This design was run with modified .lib files in place of the original ASAP7 PDK's. Gate delays, capacitances and power were changed (see the excerpt below), so these are not the results of the original ASAP7. The PDK's .lef, .gds and wire RC files are unchanged.

**config.mk**
```make
export PLATFORM = asap7
export DESIGN_NAME = decode_operand_fetch
export DESIGN_NICKNAME = d
export VERILOG_FILES = /design/src/rtl/decode_operand_fetch.sv
export SDC_FILE = /design/constraint.sdc
export NUM_CORES = 1
export LEC_CHECK = 0
export ABC_CLOCK_PERIOD_IN_PS = 250
export BC_NLDM_LIB_FILES = /design/modified/asap7sc7p5t_AO_RVT_FF_nldm_211120.lib /design/modified/asap7sc7p5t_INVBUF_RVT_FF_nldm_220122.lib /design/modified/asap7sc7p5t_OA_RVT_FF_nldm_211120.lib /design/modified/asap7sc7p5t_SIMPLE_RVT_FF_nldm_211120.lib /design/modified/asap7sc7p5t_SEQ_RVT_FF_nldm_220123.lib
export BUFFER_PORTS_ARGS = -buffer_cell BUFx2_ASAP7_75t_R
export CAP_MARGIN = 20
export CORE_UTILIZATION = 57
export CORNER = BC
export DETAILED_ROUTE_END_ITERATION = 12
export PLACE_DENSITY_LB_ADDON = 0.1
export SYNTH_ARGS = -nofsm -noshare
export SYNTH_HDL_FRONTEND = slang
export SYNTH_SLANG_ARGS = --single-unit
```
**constraint.sdc**
```tcl
# times in ps, capacitances in fF
create_clock -name clk -period 250 [get_ports clk]
set_input_delay 12.5 -clock clk [delete_from_list [all_inputs] [get_ports clk]]
set_output_delay 12.5 -clock clk [all_outputs]
set_load 2 [all_outputs]
```
**src/rtl/decode_operand_fetch.sv**
```systemverilog
// Decode / operand-fetch stage: issues one instruction per cycle into registered execute
// outputs, with register-file bypass, forwarding hints and a one-entry pending-load scoreboard.
module decode_operand_fetch #(
    parameter bit HALT_ON_ILLEGAL = 1'b1
) (
    input  logic        clk,
    input  logic        rst,
    input  logic [15:0] instr,
    input  logic        instr_valid,
    output logic        instr_ready,
    input  logic        wr_en,
    input  logic [3:0]  wr_reg,
    input  logic [15:0] wr_val,
    input  logic        ld_done,
    input  logic [15:0] ld_val,
    output logic [3:0]  opcode,
    output logic [3:0]  destReg,
    output logic [15:0] srcVal1,
    output logic [15:0] srcVal2,
    output logic [7:0]  memAddr,
    output logic        used1,
    output logic        used2,
    output logic        halted,
    output logic        illegal
);

    localparam logic [3:0] OpNop   = 4'd0;
    localparam logic [3:0] OpHlt   = 4'd1;
    localparam logic [3:0] OpNot   = 4'd9;
    localparam logic [3:0] OpLoad  = 4'd14;
    localparam logic [3:0] OpStore = 4'd15;

    localparam logic [1:0] StRun    = 2'd0;
    localparam logic [1:0] StStall  = 2'd1;
    localparam logic [1:0] StHalted = 2'd2;

    logic [1:0]  stateQ, stateD;
    logic        pendQ, pendD;
    logic [3:0]  pendRegQ, pendRegD;
    logic        illegalQ;
    logic [15:0] regFile [16];

    logic [3:0]  op, fDst, fS1, fS2, rdReg1;
    logic        isAlu, isLoad, isStore, isIllegal, isHlt;
    logic        readsR1, readsR2, writesDst;
    logic        hazard, accept, ldWrite, prevAlu;
    logic [15:0] rdVal1, rdVal2;

    logic [3:0]  opD, dstD;
    logic [15:0] s1D, s2D;
    logic [7:0]  addrD;
    logic        u1D, u2D;

    assign op     = instr[15:12];
    assign fDst   = instr[11:8];
    assign fS1    = instr[7:4];
    assign fS2    = instr[3:0];

    assign isAlu     = (op >= 4'd2) && (op <= 4'd10);
    assign isIllegal = (op >= 4'd11) && (op <= 4'd13);
    assign isLoad    = (op == OpLoad);
    assign isStore   = (op == OpStore);
    assign isHlt     = (op == OpHlt) || (isIllegal && HALT_ON_ILLEGAL);

    // STORE carries its data register in the destination field
    assign rdReg1    = isStore ? fDst : fS1;
    assign readsR1   = isAlu || isStore;
    assign readsR2   = isAlu && (op != OpNot);
    assign writesDst = isAlu || isLoad;

    assign hazard = instr_valid && pendQ &&
                    ((readsR1 && (rdReg1 == pendRegQ)) ||
                     (readsR2 && (fS2 == pendRegQ)) ||
                     (writesDst && (fDst == pendRegQ)) ||
                     isLoad);

    assign instr_ready = (stateQ == StRun) && !hazard;
    assign accept      = instr_valid && instr_ready;
    assign ldWrite     = ld_done && pendQ;
    assign prevAlu     = (opcode >= 4'd2) && (opcode <= 4'd10);

    assign halted  = (stateQ == StHalted);
    assign illegal = illegalQ;

    // Reads see this cycle's writes; the ALU port overrides a colliding load return
    always_comb begin
        rdVal1 = regFile[rdReg1];
        if (ldWrite && (pendRegQ == rdReg1)) begin
            rdVal1 = ld_val;
        end
        if (wr_en && (wr_reg == rdReg1)) begin
            rdVal1 = wr_val;
        end
        rdVal2 = regFile[fS2];
        if (ldWrite && (pendRegQ == fS2)) begin
            rdVal2 = ld_val;
        end
        if (wr_en && (wr_reg == fS2)) begin
            rdVal2 = wr_val;
        end
    end

    always_comb begin
        opD   = OpNop;
        dstD  = 4'd0;
        s1D   = 16'd0;
        s2D   = 16'd0;
        addrD = 8'd0;
        u1D   = 1'b0;
        u2D   = 1'b0;
        if (accept) begin
            if (isAlu) begin
                opD  = op;
                dstD = fDst;
                s1D  = rdVal1;
                u1D  = prevAlu && (rdReg1 == destReg);
                if (readsR2) begin
                    s2D = rdVal2;
                    u2D = prevAlu && (fS2 == destReg);
                end
            end else if (isLoad) begin
                opD   = op;
                dstD  = fDst;
                addrD = instr[7:0];
            end else if (isStore) begin
                opD   = op;
                s1D   = rdVal1;
                addrD = instr[7:0];
                u1D   = prevAlu && (rdReg1 == destReg);
            end else if (isHlt) begin
                opD = OpHlt;
            end
        end
    end

    always_comb begin
        stateD = stateQ;
        case (stateQ)
            StRun: begin
                if (accept && isHlt) begin
                    stateD = StHalted;
                end else if (hazard && !ld_done) begin
                    stateD = StStall;
                end
            end
            StStall: begin
                if (ld_done || !pendQ) begin
                    stateD = StRun;
                end
            end
            StHalted: stateD = StHalted;
            default:  stateD = StRun;
        endcase
    end

    always_comb begin
        pendD    = pendQ;
        pendRegD = pendRegQ;
        if (accept && isLoad) begin
            pendD    = 1'b1;
            pendRegD = fDst;
        end else if (ld_done) begin
            pendD = 1'b0;
        end
    end

    always_ff @(posedge clk or negedge rst) begin
        if (!rst) begin
            stateQ   <= StRun;
            pendQ    <= 1'b0;
            pendRegQ <= 4'd0;
            illegalQ <= 1'b0;
            opcode   <= 4'd0;
            destReg  <= 4'd0;
            srcVal1  <= 16'd0;
            srcVal2  <= 16'd0;
            memAddr  <= 8'd0;
            used1    <= 1'b0;
            used2    <= 1'b0;
        end else begin
            stateQ   <= stateD;
            pendQ    <= pendD;
            pendRegQ <= pendRegD;
            if (accept && isIllegal) begin
                illegalQ <= 1'b1;
            end
            opcode   <= opD;
            destReg  <= dstD;
            srcVal1  <= s1D;
            srcVal2  <= s2D;
            memAddr  <= addrD;
            used1    <= u1D;
            used2    <= u2D;
        end
    end

    always_ff @(posedge clk or negedge rst) begin
        if (!rst) begin
            for (int i = 0; i < 16; i++) begin
                regFile[i] <= 16'd0;
            end
        end else begin
            if (ldWrite) begin
                regFile[pendRegQ] <= ld_val;
            end
            if (wr_en) begin
                regFile[wr_reg] <= wr_val;
            end
        end
    end

endmodule

```
**asap7_excerpts/config.mk**
```make
# Excerpt of asap7/config.mk
# A value set with ?= is a default, which the design's own settings replace.
export DONT_USE_CELLS          = *x1p*_ASAP7* *xp*_ASAP7*
export DONT_USE_CELLS          += SDF* ICG*
export PLACE_DENSITY ?= 0.60
export MIN_ROUTING_LAYER       ?= M2
export MIN_CLK_ROUTING_LAYER   ?= M4
export MAX_ROUTING_LAYER       ?= M7
```
**asap7_excerpts/tech.lef**
```lef
# Excerpt of asap7/lef/asap7_tech_1x_201209.lef
LAYER M1
  TYPE ROUTING ;
  DIRECTION VERTICAL ;
  PITCH 0.036 ;
  WIDTH 0.018 ;
END M1
LAYER M2
  TYPE ROUTING ;
  DIRECTION HORIZONTAL ;
  WIDTH 0.018 ;
  PITCH 0.045 0.036 ;
END M2
LAYER M3
  TYPE ROUTING ;
  DIRECTION VERTICAL ;
  PITCH 0.036 ;
  WIDTH 0.018 ;
END M3
LAYER M4
  TYPE ROUTING ;
  DIRECTION HORIZONTAL ;
  PITCH 0.048 ;
  WIDTH 0.024 ;
END M4
LAYER M5
  TYPE ROUTING ;
  DIRECTION VERTICAL ;
  PITCH 0.048 ;
  WIDTH 0.024 ;
END M5
LAYER M6
  TYPE ROUTING ;
  DIRECTION HORIZONTAL ;
  PITCH 0.064 ;
  WIDTH 0.032 ;
END M6
LAYER M7
  TYPE ROUTING ;
  DIRECTION VERTICAL ;
  PITCH 0.064 ;
  WIDTH 0.032 ;
  TYPE ROUTING ;
  DIRECTION VERTICAL ;
END M7
# Excerpt of asap7/lef/asap7sc7p5t_28_R_1x_220121a.lef
SITE asap7sc7p5t
  CLASS CORE ;
  SIZE 0.054 BY 0.270 ;
END asap7sc7p5t
```
**asap7_excerpts/setRC.tcl**
```tcl
# Excerpt of asap7/setRC.tcl
# Resistance in kohm and capacitance in fF, per um of wire. Final timing uses extracted values instead.
set_layer_rc -layer M2 -resistance 4.62311E-02 -capacitance 1.84542E-01
set_layer_rc -layer M3 -resistance 3.63251E-02 -capacitance 1.53955E-01
set_layer_rc -layer M4 -resistance 2.03083E-02 -capacitance 1.89434E-01
set_layer_rc -layer M5 -resistance 1.93005E-02 -capacitance 1.71593E-01
set_layer_rc -layer M6 -resistance 1.18619E-02 -capacitance 1.76146E-01
set_layer_rc -layer M7 -resistance 1.25311E-02 -capacitance 1.47030E-01
set_wire_rc -signal -resistance 3.23151E-02 -capacitance 1.73323E-01
set_wire_rc -clock -resistance 5.13971E-02 -capacitance 1.44549E-01
```
**asap7_excerpts/modified/cells.lib**
```liberty
/* modified .lib: these are not the original PDK's values */
/* Excerpt of the modified library that the flow read. It holds, for a selection of cell families,
   the type with the most total area after synthesis of run 1. It also covers part of the worst
   setup path after layout of run 1. Delay tables are given for some arcs of that path, cut to the
   rows and columns near its slews and loads. Where several tables fit an arc's edges, the slowest
   sets its delay; tables that set no delay on this path are left out. The other tables are samples,
   cut to their first index points. All files have the units and conditions of the first. Everything
   else is left out. */
/* /design/modified/asap7sc7p5t_AO_RVT_FF_nldm_211120.lib (modified) */
library (asap7sc7p5t_AO_RVT_FF_nldm_211120) {
  delay_model : table_lookup;
  capacitive_load_unit (1,ff);
  leakage_power_unit : "1pW";
  time_unit : "1ps";
  voltage_unit : "1V";
  nom_voltage : 0.77;
  lu_table_template (delay_template_7x7_x1) {
    variable_1 : input_net_transition;
    variable_2 : total_output_net_capacitance;
  }
  power_lut_template (power_template_7x7_x1) {
    variable_1 : input_transition_time;
    variable_2 : total_output_net_capacitance;
  }
  cell (AO221x1_ASAP7_75t_R) {
    area : 0.1458;
    leakage_power () {
      value : 150.61;
    }
    pin (Y) {
      direction : output;
      function : "(A1 * A2) + (B1 * B2) + (C)";
      timing () {
        related_pin : "B2";
        timing_sense : positive_unate;
        timing_type : combinational;
        when : "(A1 * !A2 * B1 * !C)";
        cell_rise (delay_template_7x7_x1) {
          index_1 ("10, 20, 40, 80");
          index_2 ("1.44, 2.88");
          values ( \
            "15.193, 18.5369", \
            "16.4981, 19.8682", \
            "18.5348, 21.9442", \
            "21.6079, 25.0866" \
          );
        }
      }
      internal_power () {
        related_pin : "C";
        when : "(!A1 * !A2 * !B1 * !B2)";
        rise_power (power_template_7x7_x1) {
          index_1 ("5, 10");
          index_2 ("0.72, 1.44, 2.88");
          values ( \
            "0.12635, 0.131412, 0.137035", \
            "0.122644, 0.127468, 0.131893" \
          );
        }
      }
    }
    pin (A1) {
      direction : input;
      capacitance : 0.503422;
    }
    pin (A2) {
      direction : input;
      capacitance : 0.470604;
    }
    pin (B1) {
      direction : input;
      capacitance : 0.547618;
    }
    pin (B2) {
      direction : input;
      capacitance : 0.516083;
    }
    pin (C) {
      direction : input;
      capacitance : 0.513036;
    }
  }
}
/* /design/modified/asap7sc7p5t_INVBUF_RVT_FF_nldm_220122.lib (modified) */
library (asap7sc7p5t_INVBUF_RVT_FF_nldm_211120) {
  lu_table_template (delay_template_7x7_x1) {
    variable_1 : input_net_transition;
    variable_2 : total_output_net_capacitance;
  }
  cell (BUFx2_ASAP7_75t_R) {
    area : 0.0729;
    leakage_power () {
      value : 207.009;
    }
    pin (Y) {
      direction : output;
      function : "A";
    }
    pin (A) {
      direction : input;
      capacitance : 0.790548;
    }
  }
  cell (BUFx6f_ASAP7_75t_R) {
    area : 0.1458;
    pin (Y) {
      direction : output;
      function : "A";
      timing () {
        related_pin : "A";
        timing_sense : positive_unate;
        timing_type : combinational;
        cell_fall (delay_template_7x7_x1) {
          index_1 ("5, 10, 20, 40");
          index_2 ("2.88, 5.76");
          values ( \
            "13.528, 15.4199", \
            "15.5035, 17.3816", \
            "19.0711, 20.9783", \
            "24.1915, 26.2044" \
          );
        }
      }
    }
    pin (A) {
      direction : input;
      capacitance : 1.82643;
    }
  }
  cell (INVx1_ASAP7_75t_R) {
    area : 0.04374;
    leakage_power () {
      value : 60.9923;
    }
    pin (Y) {
      direction : output;
      function : "!A";
      timing () {
        related_pin : "A";
        timing_sense : negative_unate;
        timing_type : combinational;
        cell_rise (delay_template_7x7_x1) {
          index_1 ("5, 10, 20");
          index_2 ("0.72, 1.44, 2.88");
          values ( \
            "6.07471, 8.38454, 12.9075", \
            "7.80342, 10.3514, 14.8541", \
            "10.2499, 13.6344, 18.9677" \
          );
        }
      }
    }
    pin (A) {
      direction : input;
      capacitance : 0.854645;
    }
  }
}
/* /design/modified/asap7sc7p5t_OA_RVT_FF_nldm_211120.lib (modified) */
library (asap7sc7p5t_OA_RVT_FF_nldm_211120) {
  lu_table_template (delay_template_7x7_x1) {
    variable_1 : input_net_transition;
    variable_2 : total_output_net_capacitance;
  }
  power_lut_template (power_template_7x7_x1) {
    variable_1 : input_transition_time;
    variable_2 : total_output_net_capacitance;
  }
  cell (OA21x2_ASAP7_75t_R) {
    area : 0.10206;
    leakage_power () {
      value : 175.222;
    }
    pin (Y) {
      direction : output;
      function : "(A1 * B) + (A2 * B)";
      timing () {
        related_pin : "A1";
        timing_sense : positive_unate;
        timing_type : combinational;
        cell_rise (delay_template_7x7_x1) {
          index_1 ("5, 10, 20");
          index_2 ("1.44, 2.88");
          values ( \
            "12.7819, 14.85", \
            "13.9762, 16.0448", \
            "16.2661, 18.3134" \
          );
        }
      }
      internal_power () {
        related_pin : "B";
        when : "(!A1 * A2)";
        rise_power (power_template_7x7_x1) {
          index_1 ("5, 10");
          index_2 ("1.44, 2.88, 5.76");
          values ( \
            "0.269742, 0.282225, 0.296135", \
            "0.262412, 0.274067, 0.288717" \
          );
        }
      }
    }
    pin (A1) {
      direction : input;
      capacitance : 0.847149;
    }
    pin (A2) {
      direction : input;
      capacitance : 0.888431;
    }
    pin (B) {
      direction : input;
      capacitance : 0.87176;
    }
  }
}
/* /design/modified/asap7sc7p5t_SIMPLE_RVT_FF_nldm_211120.lib (modified) */
library (asap7sc7p5t_SIMPLE_RVT_FF_nldm_250407) {
  lu_table_template (delay_template_7x7) {
    variable_1 : input_net_transition;
    variable_2 : total_output_net_capacitance;
  }
  cell (AND3x1_ASAP7_75t_R) {
    area : 0.08748;
    cell_leakage_power : 119.292;
    leakage_power () {
      value : 119.292;
    }
    pin (Y) {
      direction : output;
      function : "(A * B * C)";
    }
    pin (A) {
      direction : input;
      capacitance : 0.712121;
    }
    pin (B) {
      direction : input;
      capacitance : 0.667567;
    }
    pin (C) {
      direction : input;
      capacitance : 0.703505;
    }
  }
  cell (AND4x1_ASAP7_75t_R) {
    area : 0.10206;
    pin (Y) {
      direction : output;
      function : "(A * B * C * D)";
      timing () {
        related_pin : "A";
        timing_sense : positive_unate;
        timing_type : combinational;
        cell_rise (delay_template_7x7) {
          index_1 ("5, 10");
          index_2 ("1.44, 2.88, 5.76");
          values ( \
            "20.3852, 24.8896, 32.6987", \
            "21.4606, 25.9537, 33.7663" \
          );
        }
      }
    }
    pin (A) {
      direction : input;
      capacitance : 0.716773;
    }
    pin (B) {
      direction : input;
      capacitance : 0.669106;
    }
    pin (C) {
      direction : input;
      capacitance : 0.667201;
    }
    pin (D) {
      direction : input;
      capacitance : 0.686761;
    }
  }
  cell (NAND2x1_ASAP7_75t_R) {
    area : 0.08748;
    cell_leakage_power : 152.618;
    leakage_power () {
      value : 152.618;
    }
    pin (Y) {
      direction : output;
      function : "(!A) + (!B)";
      timing () {
        related_pin : "A";
        timing_sense : negative_unate;
        timing_type : combinational;
        cell_rise (delay_template_7x7) {
          index_1 ("5, 10");
          index_2 ("0.72, 1.44, 2.88");
          values ( \
            "5.27336, 6.6349, 9.28152", \
            "6.38791, 7.75758, 10.4222" \
          );
        }
      }
    }
    pin (A) {
      direction : input;
      capacitance : 1.1653;
    }
    pin (B) {
      direction : input;
      capacitance : 1.16699;
    }
  }
  cell (NOR2x1_ASAP7_75t_R) {
    area : 0.08748;
    cell_leakage_power : 83.0299;
    leakage_power () {
      value : 83.0299;
    }
    pin (Y) {
      direction : output;
      function : "(!A * !B)";
    }
    pin (A) {
      direction : input;
      capacitance : 1.60148;
    }
    pin (B) {
      direction : input;
      capacitance : 1.62316;
    }
  }
  cell (NOR3x2_ASAP7_75t_R) {
    area : 0.2916;
    pin (Y) {
      direction : output;
      function : "(!A * !B * !C)";
      timing () {
        related_pin : "A";
        timing_sense : negative_unate;
        timing_type : combinational;
        cell_fall (delay_template_7x7) {
          index_1 ("10, 20");
          index_2 ("1.44, 2.88, 5.76");
          values ( \
            "7.73022, 9.51492, 12.8827", \
            "9.53185, 11.8804, 15.7116" \
          );
        }
      }
    }
    pin (A) {
      direction : input;
      capacitance : 4.26369;
    }
    pin (B) {
      direction : input;
      capacitance : 4.1681;
    }
    pin (C) {
      direction : input;
      capacitance : 3.86886;
    }
  }
  cell (OR3x1_ASAP7_75t_R) {
    area : 0.08748;
    cell_leakage_power : 116.491;
    leakage_power () {
      value : 116.491;
    }
    pin (Y) {
      direction : output;
      function : "(A) + (B) + (C)";
      timing () {
        related_pin : "A";
        timing_sense : positive_unate;
        timing_type : combinational;
        cell_rise (delay_template_7x7) {
          index_1 ("5, 10, 20");
          index_2 ("0.72, 1.44");
          values ( \
            "7.38929, 8.92891", \
            "8.43023, 9.9718", \
            "9.85206, 11.4158" \
          );
        }
      }
    }
    pin (A) {
      direction : input;
      capacitance : 0.640621;
    }
    pin (B) {
      direction : input;
      capacitance : 0.600923;
    }
    pin (C) {
      direction : input;
      capacitance : 0.633343;
    }
  }
  cell (TIEHIx1_ASAP7_75t_R) {
    area : 0.04374;
    cell_leakage_power : 2.2486;
    leakage_power () {
      value : 2.2486;
    }
    pin (H) {
      direction : output;
      function : "1";
    }
  }
  cell (XNOR2x2_ASAP7_75t_R) {
    area : 0.16038;
    cell_leakage_power : 284.032;
    leakage_power () {
      value : 284.032;
    }
    pin (Y) {
      direction : output;
      function : "(A * B) + (!A * !B)";
    }
    pin (A) {
      direction : input;
      capacitance : 1.29869;
    }
    pin (B) {
      direction : input;
      capacitance : 1.21721;
    }
  }
  cell (XOR2x2_ASAP7_75t_R) {
    area : 0.16038;
    pin (Y) {
      direction : output;
      function : "(A * !B) + (!A * B)";
      timing () {
        related_pin : "B";
        timing_sense : non_unate;
        timing_type : combinational;
        cell_rise (delay_template_7x7) {
          index_1 ("40, 80, 160");
          index_2 ("1.44, 2.88");
          values ( \
            "34.4202, 37.1624", \
            "41.199, 43.9449", \
            "51.2219, 53.9732" \
          );
        }
      }
    }
    pin (A) {
      direction : input;
      capacitance : 1.19499;
    }
    pin (B) {
      direction : input;
      capacitance : 1.29809;
    }
  }
}
/* /design/modified/asap7sc7p5t_SEQ_RVT_FF_nldm_220123.lib (modified) */
library (asap7sc7p5t_SEQ_RVT_FF_nldm_220123) {
  lu_table_template (delay_template_7x7) {
    variable_1 : input_net_transition;
    variable_2 : total_output_net_capacitance;
  }
  power_lut_template (passive_power_template_7x1) {
    variable_1 : input_transition_time;
  }
  cell (DFFASRHQNx1_ASAP7_75t_R) {
    area : 0.37908;
    leakage_power () {
      value : 373.715;
    }
    pin (QN) {
      direction : output;
      function : "IQN";
      timing () {
        related_pin : "CLK";
        timing_sense : non_unate;
        timing_type : rising_edge;
        cell_rise (delay_template_7x7) {
          index_1 ("10, 20");
          index_2 ("2.88, 5.76, 11.52");
          values ( \
            "47.3551, 56.9343, 73.2693", \
            "50.0357, 59.6179, 75.9468" \
          );
        }
      }
    }
    pin (CLK) {
      direction : input;
      capacitance : 0.533341;
      internal_power () {
        when : "(!D * !RESETN * !SETN * !QN)";
        rise_power (passive_power_template_7x1) {
          index_1 ("5, 10, 20");
          values ( \
            "0.531855, 0.524159, 0.516705" \
          );
        }
      }
    }
    pin (D) {
      direction : input;
      capacitance : 0.660835;
    }
    pin (RESETN) {
      direction : input;
      capacitance : 0.851084;
    }
    pin (SETN) {
      direction : input;
      capacitance : 1.23433;
    }
    ff (IQN,IQNN) {
      clear : "!SETN";
      clocked_on : "CLK";
      next_state : "!D";
      preset : "!RESETN";
    }
  }
}
```
Results with the modified .lib:
# Word-level counts from Yosys, hierarchy flattened
# Index checks and enable logic that the tools add are counted.
[totals]
reg_bits = 314
output_inout_bits = 53
word_cells = 148
[op_classes]
order_cmp = 12
n_eq_ne = 17
mux = 51
n_bitwise = 4
n_reduce_logical = 37
[ops]
columns = ["operator", "n"]
rows = [
  ["256-bit bitwise mux", 2],
  ["256-bit two-way mux", 2],
  ["16-bit two-way mux", 17],
  ["16-bit binary-select mux with 4-bit select", 2],
  ["16-bit demux with 4-bit select", 2],
  ["4-bit equality test", 9],
  ["4-bit two-way mux", 8],
  ["8-bit two-way mux", 4],
  ["1-bit logical AND", 24],
  ["5-bit >= comparator (second input constant)", 4],
  ["4-bit inverter with 5-bit output", 4],
  ["4-bit <= comparator (second input constant)", 3],
  ["5-bit by 1-bit less-than comparator with 1-bit output (second input constant)", 2],
  ["1-bit two-way mux", 10],
  ["4-bit equality test (second input constant)", 2],
  ["4-bit by 2-bit >= comparator with 1-bit output (second input constant)", 2],
  ["1-bit logical OR", 7],
  ["2-bit two-way mux", 3],
  ["2-bit case mux with 3 select lines", 1],
  ["4-bit by 1-bit equality test with 1-bit output (second input constant)", 1],
  ["4-bit >= comparator (second input constant)", 1],
  ["4-bit != test (second input constant)", 1],
  ["1-bit zero test", 3],
  ["3-bit by 1-bit != test with 1-bit output (second input constant)", 1],
  ["6 further kinds", 6],
]

# Depth between registers and ports, before layout
# Gate-level depths: netlist of run 1.
[logic_depth]
depth_word = 14
ltp_mapped = 12
mapped_depth_nobuf = 8

# Least setup slack after synthesis of run 1
# OpenSTA, ideal clock, no wires.
[synth_timing]
path_type = "reg-to-reg"
startpoint = "register pendQ"
endpoint = "register regFile[226] (netlist name)"
setup_ps = 4.9
arrival_time_ps = 254.9
required_time_ps = 245.1
setup_slack_ps = -9.9
path_stages_with_launch = 11
path_buffers = 3
synth_period_minus_slack_ps = 259.9
path_cell_list = "DFFASRHQNx1 > INVx1 > AND2x2 > AND3x1 > BUFx2 > AND3x1 > BUFx2 > BUFx2 > NOR2x1 > AO221x1 > OA21x2"
[synth_via]
elab_chain_cells = 4
[synth_lines]
columns = ["item", "line_no", "text"]
rows = [
  ["from (decl)", "38", "logic pendQ, pendD;"],
  ["from (signal assigned)", "182", "pendQ <= pendD;"],
  ["1-bit logical AND (*)", "79", "assign ldWrite = ld_done && pendQ;"],
  ["256-bit two-way mux (*)", "203", "if (ldWrite) begin"],
  ["256-bit bitwise mux", "207", "regFile[wr_reg] <= wr_val;"],
  ["256-bit two-way mux (*)", "206", "if (wr_en) begin"],
  ["to (signal, indexed assignment)", "204", "regFile[pendRegQ] <= ld_val;"],
  ["to (signal, indexed assignment)", "207", ""],
  ["to (decl)", "41", "logic [15:0] regFile [16];"],
]
# Every way passes the cells marked *; elsewhere a longest branch is shown, timed or not.
# A chain may end at the register's enable or synchronous reset.

# Final worst setup path of run 1
[layout_timing]
startpoint = "register pendRegQ[3]"
endpoint = "output port instr_ready"
[layout_via]
elab_chain_cells = 8
[layout_lines]
columns = ["item", "line_no", "text"]
rows = [
  ["from (decl)", "39", "logic [3:0] pendRegQ, pendRegD;"],
  ["from (signal assigned)", "183", "pendRegQ <= pendRegD;"],
  ["4-bit equality test (on tied branches)", "72, 73", ""],
  ["1-bit logical AND (on tied branches)", "72, 73", ""],
  ["1-bit logical OR", "72", "((readsR1 && (rdReg1 == pendRegQ)) ||"],
  ["1-bit logical OR (*)", "73", "(readsR2 && (fS2 == pendRegQ)) ||"],
  ["1-bit logical OR (*)", "74", "(writesDst && (fDst == pendRegQ)) ||"],
  ["1-bit logical AND (*)", "71", "assign hazard = instr_valid && pendQ &&"],
  ["1-bit zero test (*)", "77", "assign instr_ready = (stateQ == StRun) && !hazard;"],
  ["1-bit logical AND (*)", "77", ""],
  ["to (decl)", "10", "output logic instr_ready,"],
]
# Marked as above.

# Cells and area after synthesis of run 1, for the excerpt's cell types
[synth_cells_by_type]
columns = ["cell_type", "n", "total_area_um2"]
rows = [
  ["DFFASRHQNx1", 314, 119.031],
  ["AO221x1", 211, 30.764],
  ["OA21x2", 280, 28.577],
  ["BUFx2", 299, 21.797],
  ["NAND2x1", 229, 20.033],
  ["NOR2x1", 194, 16.971],
  ["AND3x1", 155, 13.559],
  ["INVx1", 272, 11.897],
  ["OR3x1", 114, 9.973],
  ["XNOR2x2", 24, 3.849],
  ["XOR2x2", 12, 1.925],
  ["AND4x1", 9, 0.919],
  ["BUFx6f", 5, 0.729],
  ["NOR3x2", 1, 0.292],
  ["TIEHIx1", 1, 0.044],
  ["types not in the excerpt (21)", 560, 59.559],
  ["total", 2680, 339.918],
]

# Cell delays on the worst setup path of the routed design of run 1
# With extracted wires. A load is pins plus wire; the timer also models wire resistance, so a delay can differ from the table's value at that load.
[layout_launch]
path_type = "reg-to-output"
launch_clock_arrival_ps = 86.5
[layout_arcs]
columns = ["cell_type", "arc", "edges", "input_wire_delay_ps", "in_slew_ps", "load_fF", "arc_delay_ps"]
rows = [
  ["DFFASRHQNx1", "CLK->QN", "rise->rise", 0.0, 18.0, 6.06, 59.7],
  ["XOR2x2", "B->Y", "rise->rise", 0.5, 46.1, 0.89, 34.4],
  ["AND4x1", "A->Y", "rise->rise", 0.1, 8.3, 3.06, 25.8],
  ["AO221x1", "B2->Y", "rise->rise", 0.8, 23.1, 1.97, 17.9],
  ["AND3x4", "C->Y", "rise->rise", 0.4, 13.0, 5.38, 22.8],
  ["NOR3x2", "A->Y", "rise->fall", 0.3, 13.9, 3.13, 10.6],
  ["BUFx6f", "A->Y", "fall->fall", 0.3, 17.7, 3.51, 18.4],
  ["BUFx6f", "A->Y", "fall->fall", 0.7, 8.3, 2.79, 14.7],
]
[layout_capture]
arrival_time_ps = 294.3
required_time_ps = 237.5
setup_slack_ps = -56.8

Results with the modified .lib:
==> out/results.tsv, run 1 <==
stage	metric	value	unit
placed_design	gp_congestion	0.640	
cells_and_area	final_common_cell	BUFx2	
timing	max_clock_freq	3260	MHz
cts	cts_tree	built	
cts	numCtsBuffers	16	
job	maxCapViolCount	0	
grt	grt_usage	19.2	%
cts	clock_tree.buffer_depth	3	
worst_setup_path	cp-end-kind	output pin	
worst_setup_path	cp_cell_sequence	XOR2x2 -> AND4x1 -> AO221x1 -> AND3x4 -> NOR3x2 -> BUFx6f -> BUFx6f	
logic_synthesis	syn_area_per_cell	0.127	µm²
floorplanning	rows	90	
drt	vias	30800	
worst_setup_path	cp-start-kind	register	
logic_synthesis	synth_cell_types	36	
placed_design	dp_hpwl	7560	µm
drt	drt_iter0_drc	1479	
timing	post-route-period-util	123	%
logic_synthesis	synth_area	340	µm²
logic_synthesis	synth-seq-cells	314	
logic_synthesis	ys_warn_count	1	
logic_synthesis	seq_area_frac_synth	35.0	%
worst_hold_path	min-delay-path-class	input port to asynchronous set/reset pin	
cells_and_area	syn_to_final_growth	13.6	%
logic_synthesis	async_reset_ff_share	100	%
timing	slew_violations	0	
worst_setup_path	worst_path_largest_cell_delay	60	ps
timing	layout_min_cycle_time	307	ps
worst_setup_path	r2r_slack	-38	ps
timing	max_slew.worst_pin.slew	159	ps
cts	cts_sinks	314	
worst_setup_path	reg2reg_from	pendRegQ[3]	
timing	hold_viol	0	
placed_design	portBuffers	109	
worst_setup_path	cp_top_family	flip-flops	
worst_setup_path	crit_cells	7	
logic_synthesis	netlist_instances	2680	
cts	cts-root-buf	BUFx8	
floorplanning	die-area	698	µm²
timing	timing.hold.ws	2.70	ps
pwr	p_per_area	25500	nW/µm²
drt	postRouteAntennaNets	0	
worst_setup_path	path_class	register to output pin	
timing	clock_skew	9.42	ps
grt	grt_pass1_wl	16400	µm
timing	fin_ws	-56.8	ps
pwr	vdd_drop_max	8.78	mV
floorplanning	initial_utilization	57.4	%
worst_setup_path	crit_fanout	5	
drt	first_pass_iters	7	
pwr	p_leak	406	nW
cells_and_area	drive_gt1_share	36.1	%
floorplanning	pin_count	110	
floorplanning	die_w	26.4	µm
timing	setup_viol	51	
worst_setup_path	worstReg2RegEnd	srcVal2[13]	
floorplanning	fp.coreArea	592	µm²
cells_and_area	final_cell_mix	319 x BUFx2, 314 x DFFASRHQNx1, 314 x TIEHIx1	
drt	wl	11600	µm
timing	grt_setup_unrepaired	true	
worst_setup_path	slowest_stage	DFFASRHQNx1	
worst_setup_path	crit_buf_inv	2	
worst_setup_path	crit_end	instr_ready	
cells_and_area	diodes	0	
cells_and_area	final_core_util	65.3	%
timing	finalSetupTns	-1157	ps
worst_setup_path	critPathRequiredTime	238	ps
drt	drc	0	
status	violations	negative setup slack	
grt	grt_max_degree	72	
worst_setup_path	cpMostUsedCell	BUFx6f	
cts	cts.reportedPaths.clkPinSlew	21	ps
cts	clk_latency	87	ps
grt	first_global_vias	25800	
worst_setup_path	worst-r2r-cell-count	10	
drt	vias_per_cell	9.12	
cells_and_area	fillCellCount	3132	
cells_and_area	final_nets	3250	
drt	wl_per_cell	3.43	µm
floorplanning	chipHeight	26.4	µm
logic_synthesis	synth-main-ff-cell	DFFASRHQNx1	
worst_setup_path	arrival	294	ps
status	status	finished, violations left	
timing	maxSlewHeadroom	50.5	%
worst_setup_path	startpoint	pendRegQ[3]	
cts	cts_max_level	1	
grt	grt_overflow_total	0	
## cell usage after synthesis (3+ instances only)
cell | instances | share of area [%]
OR3x1 | 114 | 2.9
DFFASRHQNx1 | 314 | 35
NOR2x1 | 194 | 5.0
OAI22x1 | 4 | 0.17
AOI22x1 | 4 | 0.17
OR4x1 | 13 | 0.39
NAND2x1 | 229 | 5.9
OA21x2 | 280 | 8.4
AOI21x1 | 40 | 1.4
AOI221x1 | 3 | 0.18
AND4x1 | 9 | 0.27
OR2x2 | 6 | 0.15
BUFx2 | 299 | 6.4
AO32x1 | 4 | 0.14
BUFx6f | 5 | 0.21
AO221x1 | 211 | 9.1
OA211x2 | 234 | 8.0
AO21x1 | 168 | 4.3
AND2x4 | 12 | 0.51
AND3x1 | 155 | 4.0
INVx1 | 272 | 3.5
XNOR2x2 | 24 | 1.1
BUFx3 | 6 | 0.15
XOR2x2 | 12 | 0.57
AND2x2 | 53 | 1.4
## cell families (layout without fill, tap and decap cells)
family | after synthesis | after routing | synth area share [%]
compound gates | 951 | 951 | 32.0
xor+xnor | 37 | 37 | 1.75
buf+inv | 582 | 791 | 10.3
flops | 314 | 314 | 35.0
other cells | 1 | 314 | 0.0129
simple gates | 795 | 795 | 21.0
## state kept, by name (all words and copies together) (netlist names)
| register | count |
|---|---|
| pendRegQ | 4 |
| srcVal2 | 16 |
| memAddr | 8 |
| used1 | 1 |
| stateQ | 2 |
| destReg | 4 |
| pendQ | 1 |
| regFile | 256 |
| srcVal1 | 16 |
| used2 | 1 |
| opcode | 4 |
| illegal | 1 |
## metal layers
metal,global-route usage (%),vias to the layer above,routed length (µm)
M1,-,10100,-
M2,44.4,16400,3350
M3,38.4,3819,5510
M4,7.34,434,2340
M5,3.89,16,387
M6,0,2,20
M7,0,-,0
## cell type report
cell class | instances | area, µm² | share of cell area (%)
multi-input combinational | 1783 | 187 | 48.3
tie | 314 | 13.7 | 3.56
inverter | 272 | 11.9 | 3.09
tap | 180 | 5.25 | 1.36
clock inverter | 7 | 0.496 | 0.128
clock buffer | 20 | 5.80 | 1.50
sequential | 314 | 119 | 30.8
timing repair buffer | 492 | 43.4 | 11.2
## worst register-to-register path: cells and delay by family, from the launching register on
family	cells	stage delay, ps
xor+xnor	1	30
flops	1	60
compound gates	1	20
simple gates	6	129
buf+inv	2	32
## power by group
part	switching (mW)	internal, mW	total (mW)
clock	0.767	0.880	1.65
combinational	1.48	2.27	3.75
sequential	0.680	3.78	4.46
## worst min path at each step
stage	endpoint	slack, ps	cells past startpoint
final	regFile[85]	3	5
after global routing	srcVal1[3]	0.9	6
after CTS	regFile[1]	0.05	7
after detailed placement	regFile[59]	26	1
after global placement	regFile[55]	26	1
after floorplan	destReg[0]	-4	0
## what timing repair did
action                                 in CTS  in global routing
pin swaps                                   8                  9
setup endpoints to repair                  17                121
hold buffers                              211                  1
gates cloned                                0                  3
endpoints found under the hold margin     430                  1
setup buffers                               3                  7
## stage by stage
stage	instance area (µm²)	cells	power, mW	setup WS [ps]
after floorplan	354	2993	7.50	0.399
after global placement	362	3130	7.99	-8.23
after detailed placement	362	3130	8.02	-10.8
after CTS	385	3371	9.74	-54.3
after global routing	386	3382	10.0	-62.0
final	386	3382	9.86	-56.8
Power figures use the tool's default switching activity.
==> run 2, diff against run 1 <==
Settings changed: ABC_AREA set to 1.
Results with the modified .lib:
==> run 2 against run 1 <==
  * Non-clock buffer count fell by 11
  * Clock power about the same
  * Largest power group unchanged
  * Sequential power shrank 16%
  * The flow still finishes with violations (negative setup slack)
  * Worst setup slack better by 30 ps
==> out/results.tsv, run 2 <==
stage	metric	value	unit
status	status	finished, violations left	
status	violations	negative setup slack	
cells_and_area	diodes	0	
worst_setup_path	cp_top_family	flip-flops	
cts	cts_tree	built	
floorplanning	initial_utilization	57.7	%
drt	drc	0	
cells_and_area	drive_gt1_share	20.9	%
worst_setup_path	critPathRequiredTime	238	ps
floorplanning	chipHeight	25.7	µm
drt	drt-m2-wl	2870	µm
cells_and_area	syn_to_final_growth	15.1	%
worst_hold_path	min-delay-path-class	input port to register	
cts	cts_sinks	314	
timing	timing.hold.ws	0.380	ps
grt	grt_overflow_total	0	
timing	hold_viol	0	
worst_setup_path	crit_fanout	4	
timing	fin_ws	-26.8	ps
cts	cts-root-buf	BUFx8	
cts	cts_max_level	1	
floorplanning	rows	87	
floorplanning	fp.coreArea	556	µm²
cells_and_area	design_area	369	µm²
grt	grt_pass1_wl	15300	µm
pwr	p_leak	364	nW
logic_synthesis	synth_area	321	µm²
drt	wl	10700	µm
worst_setup_path	cp-start-kind	register	
cells_and_area	seq_area	119	µm²
worst_setup_path	cp-end-kind	output pin	
logic_synthesis	async_reset_ff_share	100	%
pwr	p_per_area	21700	nW/µm²
logic_synthesis	synth.most_common_cell	AO21x1	
timing	post-route-period-util	111	%
drt	drt_iter0_drc	1064	
worst_setup_path	arrival	264	ps
placed_design	portBuffers	109	
drt	m3_length	5380	µm
drt	vias_per_cell	8.82	
logic_synthesis	ys_warn_count	1	
placed_design	pre_cts_slack	7.94	ps
cells_and_area	fin_cells	3329	
timing	max_slew.worst_pin.slew	219	ps
cells_and_area	final_core_util	66.5	%
worst_setup_path	path_class	register to output pin	
logic_synthesis	synth_cell_types	31	
worst_setup_path	crit_buf_inv	2	
logic_synthesis	seq_area_frac_synth	37.1	%
logic_synthesis	synthTopCellsByCount	567 x AO21x1, 390 x INVx1, 314 x DFFASRHQNx1, 267 x AND3x1, 258 x AO221x1	
logic_synthesis	synth_area_leaders	DFFASRHQNx1 37%, AO21x1 15%, AO221x1 12%	
timing	clock_skew	15.7	ps
cells_and_area	regMostFlops	regFile	
timing	finalSetupTns	-610	ps
job	maxCapViolCount	0	
worst_setup_path	worst_path_largest_cell_delay	51	ps
placed_design	dp.cells	3053	
drt	first_pass_iters	4	
timing	slew_violations	0	
drt	vias	29400	
placed_design	dp_hpwl	7040	µm
cts	clk_latency	93	ps
placed_design	placed_area	343	µm²
timing	maxSlewHeadroom	31.6	%
cells_and_area	top_regs	regFile x256, srcVal1 x16, srcVal2 x16	
logic_synthesis	synth_top_cell_by_area	DFFASRHQNx1	
logic_synthesis	synth-seq-cells	314	
drt	wl_per_cell	3.23	µm
floorplanning	pin_count	110	
drt	wl_m4	1960	µm
cells_and_area	multi_input_area	167	µm²
timing	grt_setup_unrepaired	true	
drt	postRouteAntennaNets	0	
logic_synthesis	netlist_instances	2563	
cells_and_area	fillCellCount	2933	
timing	max_clock_freq	3610	MHz
floorplanning	die-area	662	µm²
timing	layout_min_cycle_time	277	ps
logic_synthesis	yosys.area.top_type_share	37.1	%
grt	first_global_vias	25700	
cells_and_area	final_common_cell	AO21x1	
worst_setup_path	slowest_stage	DFFASRHQNx1	
placed_design	gp_congestion	0.608	
timing	setup_viol	33	
logic_synthesis	synth-main-ff-cell	DFFASRHQNx1	
floorplanning	die_w	25.7	µm
cells_and_area	largest_reg_flops	256	
pwr	vdd_drop_max	10.6	mV
cells_and_area	final_cell_mix	567 x AO21x1, 383 x INVx1, 333 x BUFx2	
grt	grt_usage	18.7	%
grt	grt_max_degree	73	
logic_synthesis	syn_area_per_cell	0.125	µm²
cts	cts.reportedPaths.clkPinSlew	22	ps
cts	clock_tree.buffer_depth	3	
cts	numCtsBuffers	16	
worst_setup_path	cp_cell_sequence	BUFx6f -> XOR2x2 -> AND4x1 -> AOI22x1 -> NAND2x2 -> AOI21x1 -> BUFx3	
cells_and_area	final_nets	3203	
pwr	power	8.00	mW
run 2: cell count changes after synthesis, sizes merged, moves of 37 or more:
cell	delta
AO21	+399
OA211	-234
OA21	-207
NOR2	-135
INV	+121
AND3	+110
OR3	-90
BUF	-81
NAND2	-53
AO221	+47
AND2	-37
run 2: where the power goes:
| group | total [mW] | leakage (nW) | internal, mW | switching [mW] |
|---|---|---|---|---|
| Sequential | 3.73 | 68.0 | 3.37 | 0.357 |
| Clock | 1.62 | 14.0 | 0.857 | 0.759 |
| Combinational | 2.66 | 282 | 1.32 | 1.33 |
| Total | 8.00 | 364 | 5.55 | 2.45 |
run 2: timing repair:
| action | CTS | global route |
|---|---|---|
| setup buffers | 14 | 9 |
| hold buffers | 225 | 1 |
| pin swaps | 8 | 10 |
| setup endpoints to repair | 9 | 94 |
| gates cloned | 0 | 2 |
| gates resized for setup | 3 | 27 |
| endpoints found under the hold margin | 498 | 2 |
run 2: per-layer routing:
layer,part of all wire [%],track usage [%]
M2,27,41.0
M3,50,39.6
M4,18,5.08
M5,4.9,5.53
M6,0.0093,0.00938
M7,0,0.0252
run 2: area by class of cell:
| cell class | instances | area share (%) |
|---|---|---|
| clock inverter | 5 | 0.111 |
| multi-input combinational | 1626 | 45.3 |
| timing repair buffer | 481 | 11.0 |
| tie | 314 | 3.72 |
| sequential | 314 | 32.2 |
| tap | 174 | 1.37 |
| clock buffer | 22 | 1.56 |
| inverter | 393 | 4.70 |
run 2: path summary, 6_finish.rpt:
check	slack, ps	cells past startpoint	to	start
max in group asynchronous	89	7	regFile[250]	rst
setup / recovery	-27	7	instr_ready	pendRegQ[0]
hold / removal	0.4	5	regFile[3]	ld_val[3]
setup reg to reg	-26	11	srcVal2[0]	pendRegQ[0]
min in group asynchronous	15	6	regFile[188]	rst
hold reg to reg	49	2	illegal	illegal
run 2: worst register-to-register path, stage delays in order, from the launching register on:
cell	delay, ps
DFFASRHQNx1	51
BUFx6f	23
XOR2x2	26
AND4x1	27
AOI22x1	10
NAND2x2	8
BUFx3	16
BUFx6f	14
AOI211x1	24
NAND2x2	22
BUFx6f	31
AOI21x1	11
run 2: cell families (layout without fill, tap and decap cells):
logic type	Yosys count	count (layout)	synth area share, %
other cells	1	314	0.0136
simple gates	606	606	17.5
flops	314	314	37.1
xor+xnor	19	19	0.950
compound gates	1001	1001	33.5
buf+inv	622	901	10.9
==> run 3, diff against run 2 <==
==> constraint.sdc (replaced) <==
# times in ps, capacitances in fF
create_clock -name clk -period 250 [get_ports clk]
set_input_delay 50 -clock clk [delete_from_list [all_inputs] [get_ports clk]]
set_output_delay 50 -clock clk [all_outputs]
set_load 2 [all_outputs]
Results with the modified .lib:
==> run 3 against run 2 <==
  * The flow still finishes with violations (negative setup slack)
  * Critical path type unchanged
  * Largest power group unchanged
  * Non-clock buffer count down 142
  * Combinational power down 6%
  * Critical endpoint unchanged
  * Clock skew down 5.0 ps
  * Power down 2.5%
  * Register-to-register slack better by 26 ps
  * Maximum frequency down 8.4%
==> out/results.tsv, run 3 (synthesized netlist as in run 2, its figures left out) <==
stage	metric	value	unit
status	status	finished, violations left	
status	violations	negative setup slack	
worst_setup_path	slowest_stage	DFFASRHQNx1	
timing	post-route-period-util	121	%
drt	vias_per_cell	8.83	
placed_design	portBuffers	109	
worst_setup_path	cp-end-kind	output pin	
grt	grt_overflow_total	0	
floorplanning	initial_utilization	57.7	%
job	maxCapViolCount	0	
floorplanning	die-area	662	µm²
cells_and_area	final_cell_mix	567 x AO21x1, 385 x INVx1, 314 x DFFASRHQNx1, 314 x TIEHIx1, 267 x AND3x1	
placed_design	pre_cts_slack	-22.6	ps
pwr	p_per_area	21700	nW/µm²
timing	grt_setup_unrepaired	true	
floorplanning	rows	87	
worst_setup_path	cp_cell_sequence	XOR2x2 -> AND4x1 -> AOI22x1 -> NAND2x2 -> AOI21x1 -> BUFx3	
drt	postRouteAntennaNets	0	
drt	wl	10300	µm
grt	grt_pass1_wl	14900	µm
drt	first_pass_iters	7	
cells_and_area	top_regs	regFile x256, srcVal1 x16, srcVal2 x16	
floorplanning	fp.coreArea	556	µm²
floorplanning	pin_count	110	
worst_setup_path	critPathRequiredTime	200	ps
cts	clk_latency	91	ps
grt	first_global_vias	25100	
cts	clock_tree.buffer_depth	3	
pwr	p_leak	359	nW
floorplanning	die_w	25.7	µm
timing	fin_ws	-52.3	ps
timing	finalSetupTns	-52.3	ps
worst_setup_path	path_class	register to output pin	
drt	wl_per_cell	3.23	µm
cts	cts-root-buf	BUFx8	
timing	clock_skew	10.8	ps
worst_setup_path	crit_fanout	5	
drt	vias	28100	
cts	cts_sinks	314	
cells_and_area	syn_to_final_growth	12.3	%
floorplanning	chipHeight	25.7	µm
cells_and_area	final_common_cell	AO21x1	
worst_setup_path	cp-start-kind	register	
cts	cts_tree	built	
timing	hold_viol	0	
cts	cts_max_level	1	
placed_design	dp_hpwl	7170	µm
timing	maxSlewHeadroom	47.8	%
grt	grt_max_degree	68	
timing	setup_viol	1	
grt	grt_usage	18.1	%
placed_design	dp.cells	3112	
pwr	vdd_drop_max	8.31	mV
worst_hold_path	min-delay-path-class	input port to register	
cells_and_area	regMostFlops	regFile	
timing	max_clock_freq	3310	MHz
timing	max_slew.worst_pin.slew	167	ps
cells_and_area	fin_cells	3187	
placed_design	gp_congestion	0.626	
timing	slew_violations	0	
cells_and_area	drive_gt1_share	16.8	%
cells_and_area	final_nets	3061	
timing	layout_min_cycle_time	302	ps
worst_setup_path	arrival	252	ps
cells_and_area	diodes	0	
cells_and_area	largest_reg_flops	256	
worst_setup_path	worst_path_largest_cell_delay	62	ps
cts	numCtsBuffers	16	
drt	drc	0	
cts	cts.reportedPaths.clkPinSlew	21	ps
drt	drt_iter0_drc	1170	
==> run 3: cell types whose count changed in the layout (fill, tap and decap cells not counted), moves of 3 or more <==
cell and delta:
BUFx3 +31, NOR2x2 -3, BUFx6f +21, INVx4 -4, BUFx2 -190, NOR2x1 +3
==> run 3: layout make-up <==
| type | instances | area, µm² |
|---|---|---|
| clock buffers | 24 | 5.66 |
| clock inverters | 3 | 0.510 |
| fillers | 3016 | 195 |
| inverters | 393 | 17.3 |
| multi-input cells | 1626 | 167 |
| flip-flops and latches | 314 | 119 |
| well taps | 174 | 5.07 |
| tie cells | 314 | 13.7 |
| repair buffers | 339 | 32.1 |
==> run 3: path summary, 6_finish.rpt <==
| path | slack [ps] | endpoint | startpoint | depth (start not counted) |
|---|---|---|---|---|
| max reg2reg | 0.7 | srcVal1[14] | pendRegQ[2] | 9 |
| min reg2reg | 47 | illegal | illegal | 2 |
| max in group asynchronous | 171 | regFile[98] | rst | 3 |
| max | -52 | instr_ready | pendRegQ[2] | 6 |
| min in group asynchronous | 7 | regFile[212] | rst | 3 |
| min | 3 | pendRegQ[0] | instr[8] | 5 |
==> run 3: per-layer routing <==
layer	GRT usage, %	routed length (µm)	up-vias
M4	5.14	1930	371
M1	-	-	9538
M7	0.126	12	-
M3	37.9	5120	3373
M6	0	3	4
M5	5.14	460	8
M2	40.3	2780	14800
==> run 3: power by group <==
group          total (mW)  switching, mW  internal (mW)  leakage, nW
combinational        2.49           1.28           1.21          278
clock                1.59          0.758          0.830         13.6
sequential           3.72          0.362           3.36         68.0
==> run 3: per-stage QoR <==
stage               hold WS, ps  area [µm²]  utilization [%]  power, mW
floorplan                  33.3         334                -       5.68
global placement           47.1         350             63.0       6.11
detailed placement         47.0         350             63.0       6.14
CTS                       0.586         359             64.6       7.70
global route               1.07         360             64.8       7.93
finish                     3.17         360             64.8       7.80
==> run 3: what timing repair did <==
| action | CTS | global route |
|---|---|---|
| hold endpoints to repair | 245 | 0 |
| cloned | 0 | 2 |
| hold buffers | 32 | 0 |
| setup endpoints to repair | 1 | 25 |
| pin swaps | 3 | 2 |
| setup buffers | 6 | 8 |
| gates resized for setup | 3 | 5 |
==> run 3: worst max-delay path: cells and delay by family, from the launching register on <==
kind / cells / cell delay [ps]
buffers and inverters: 1 / 18
AND/OR/NAND/NOR: 2 / 33
flip-flops: 1 / 62
AO/OA/AOI/OAI: 2 / 17
XOR/XNOR: 1 / 35
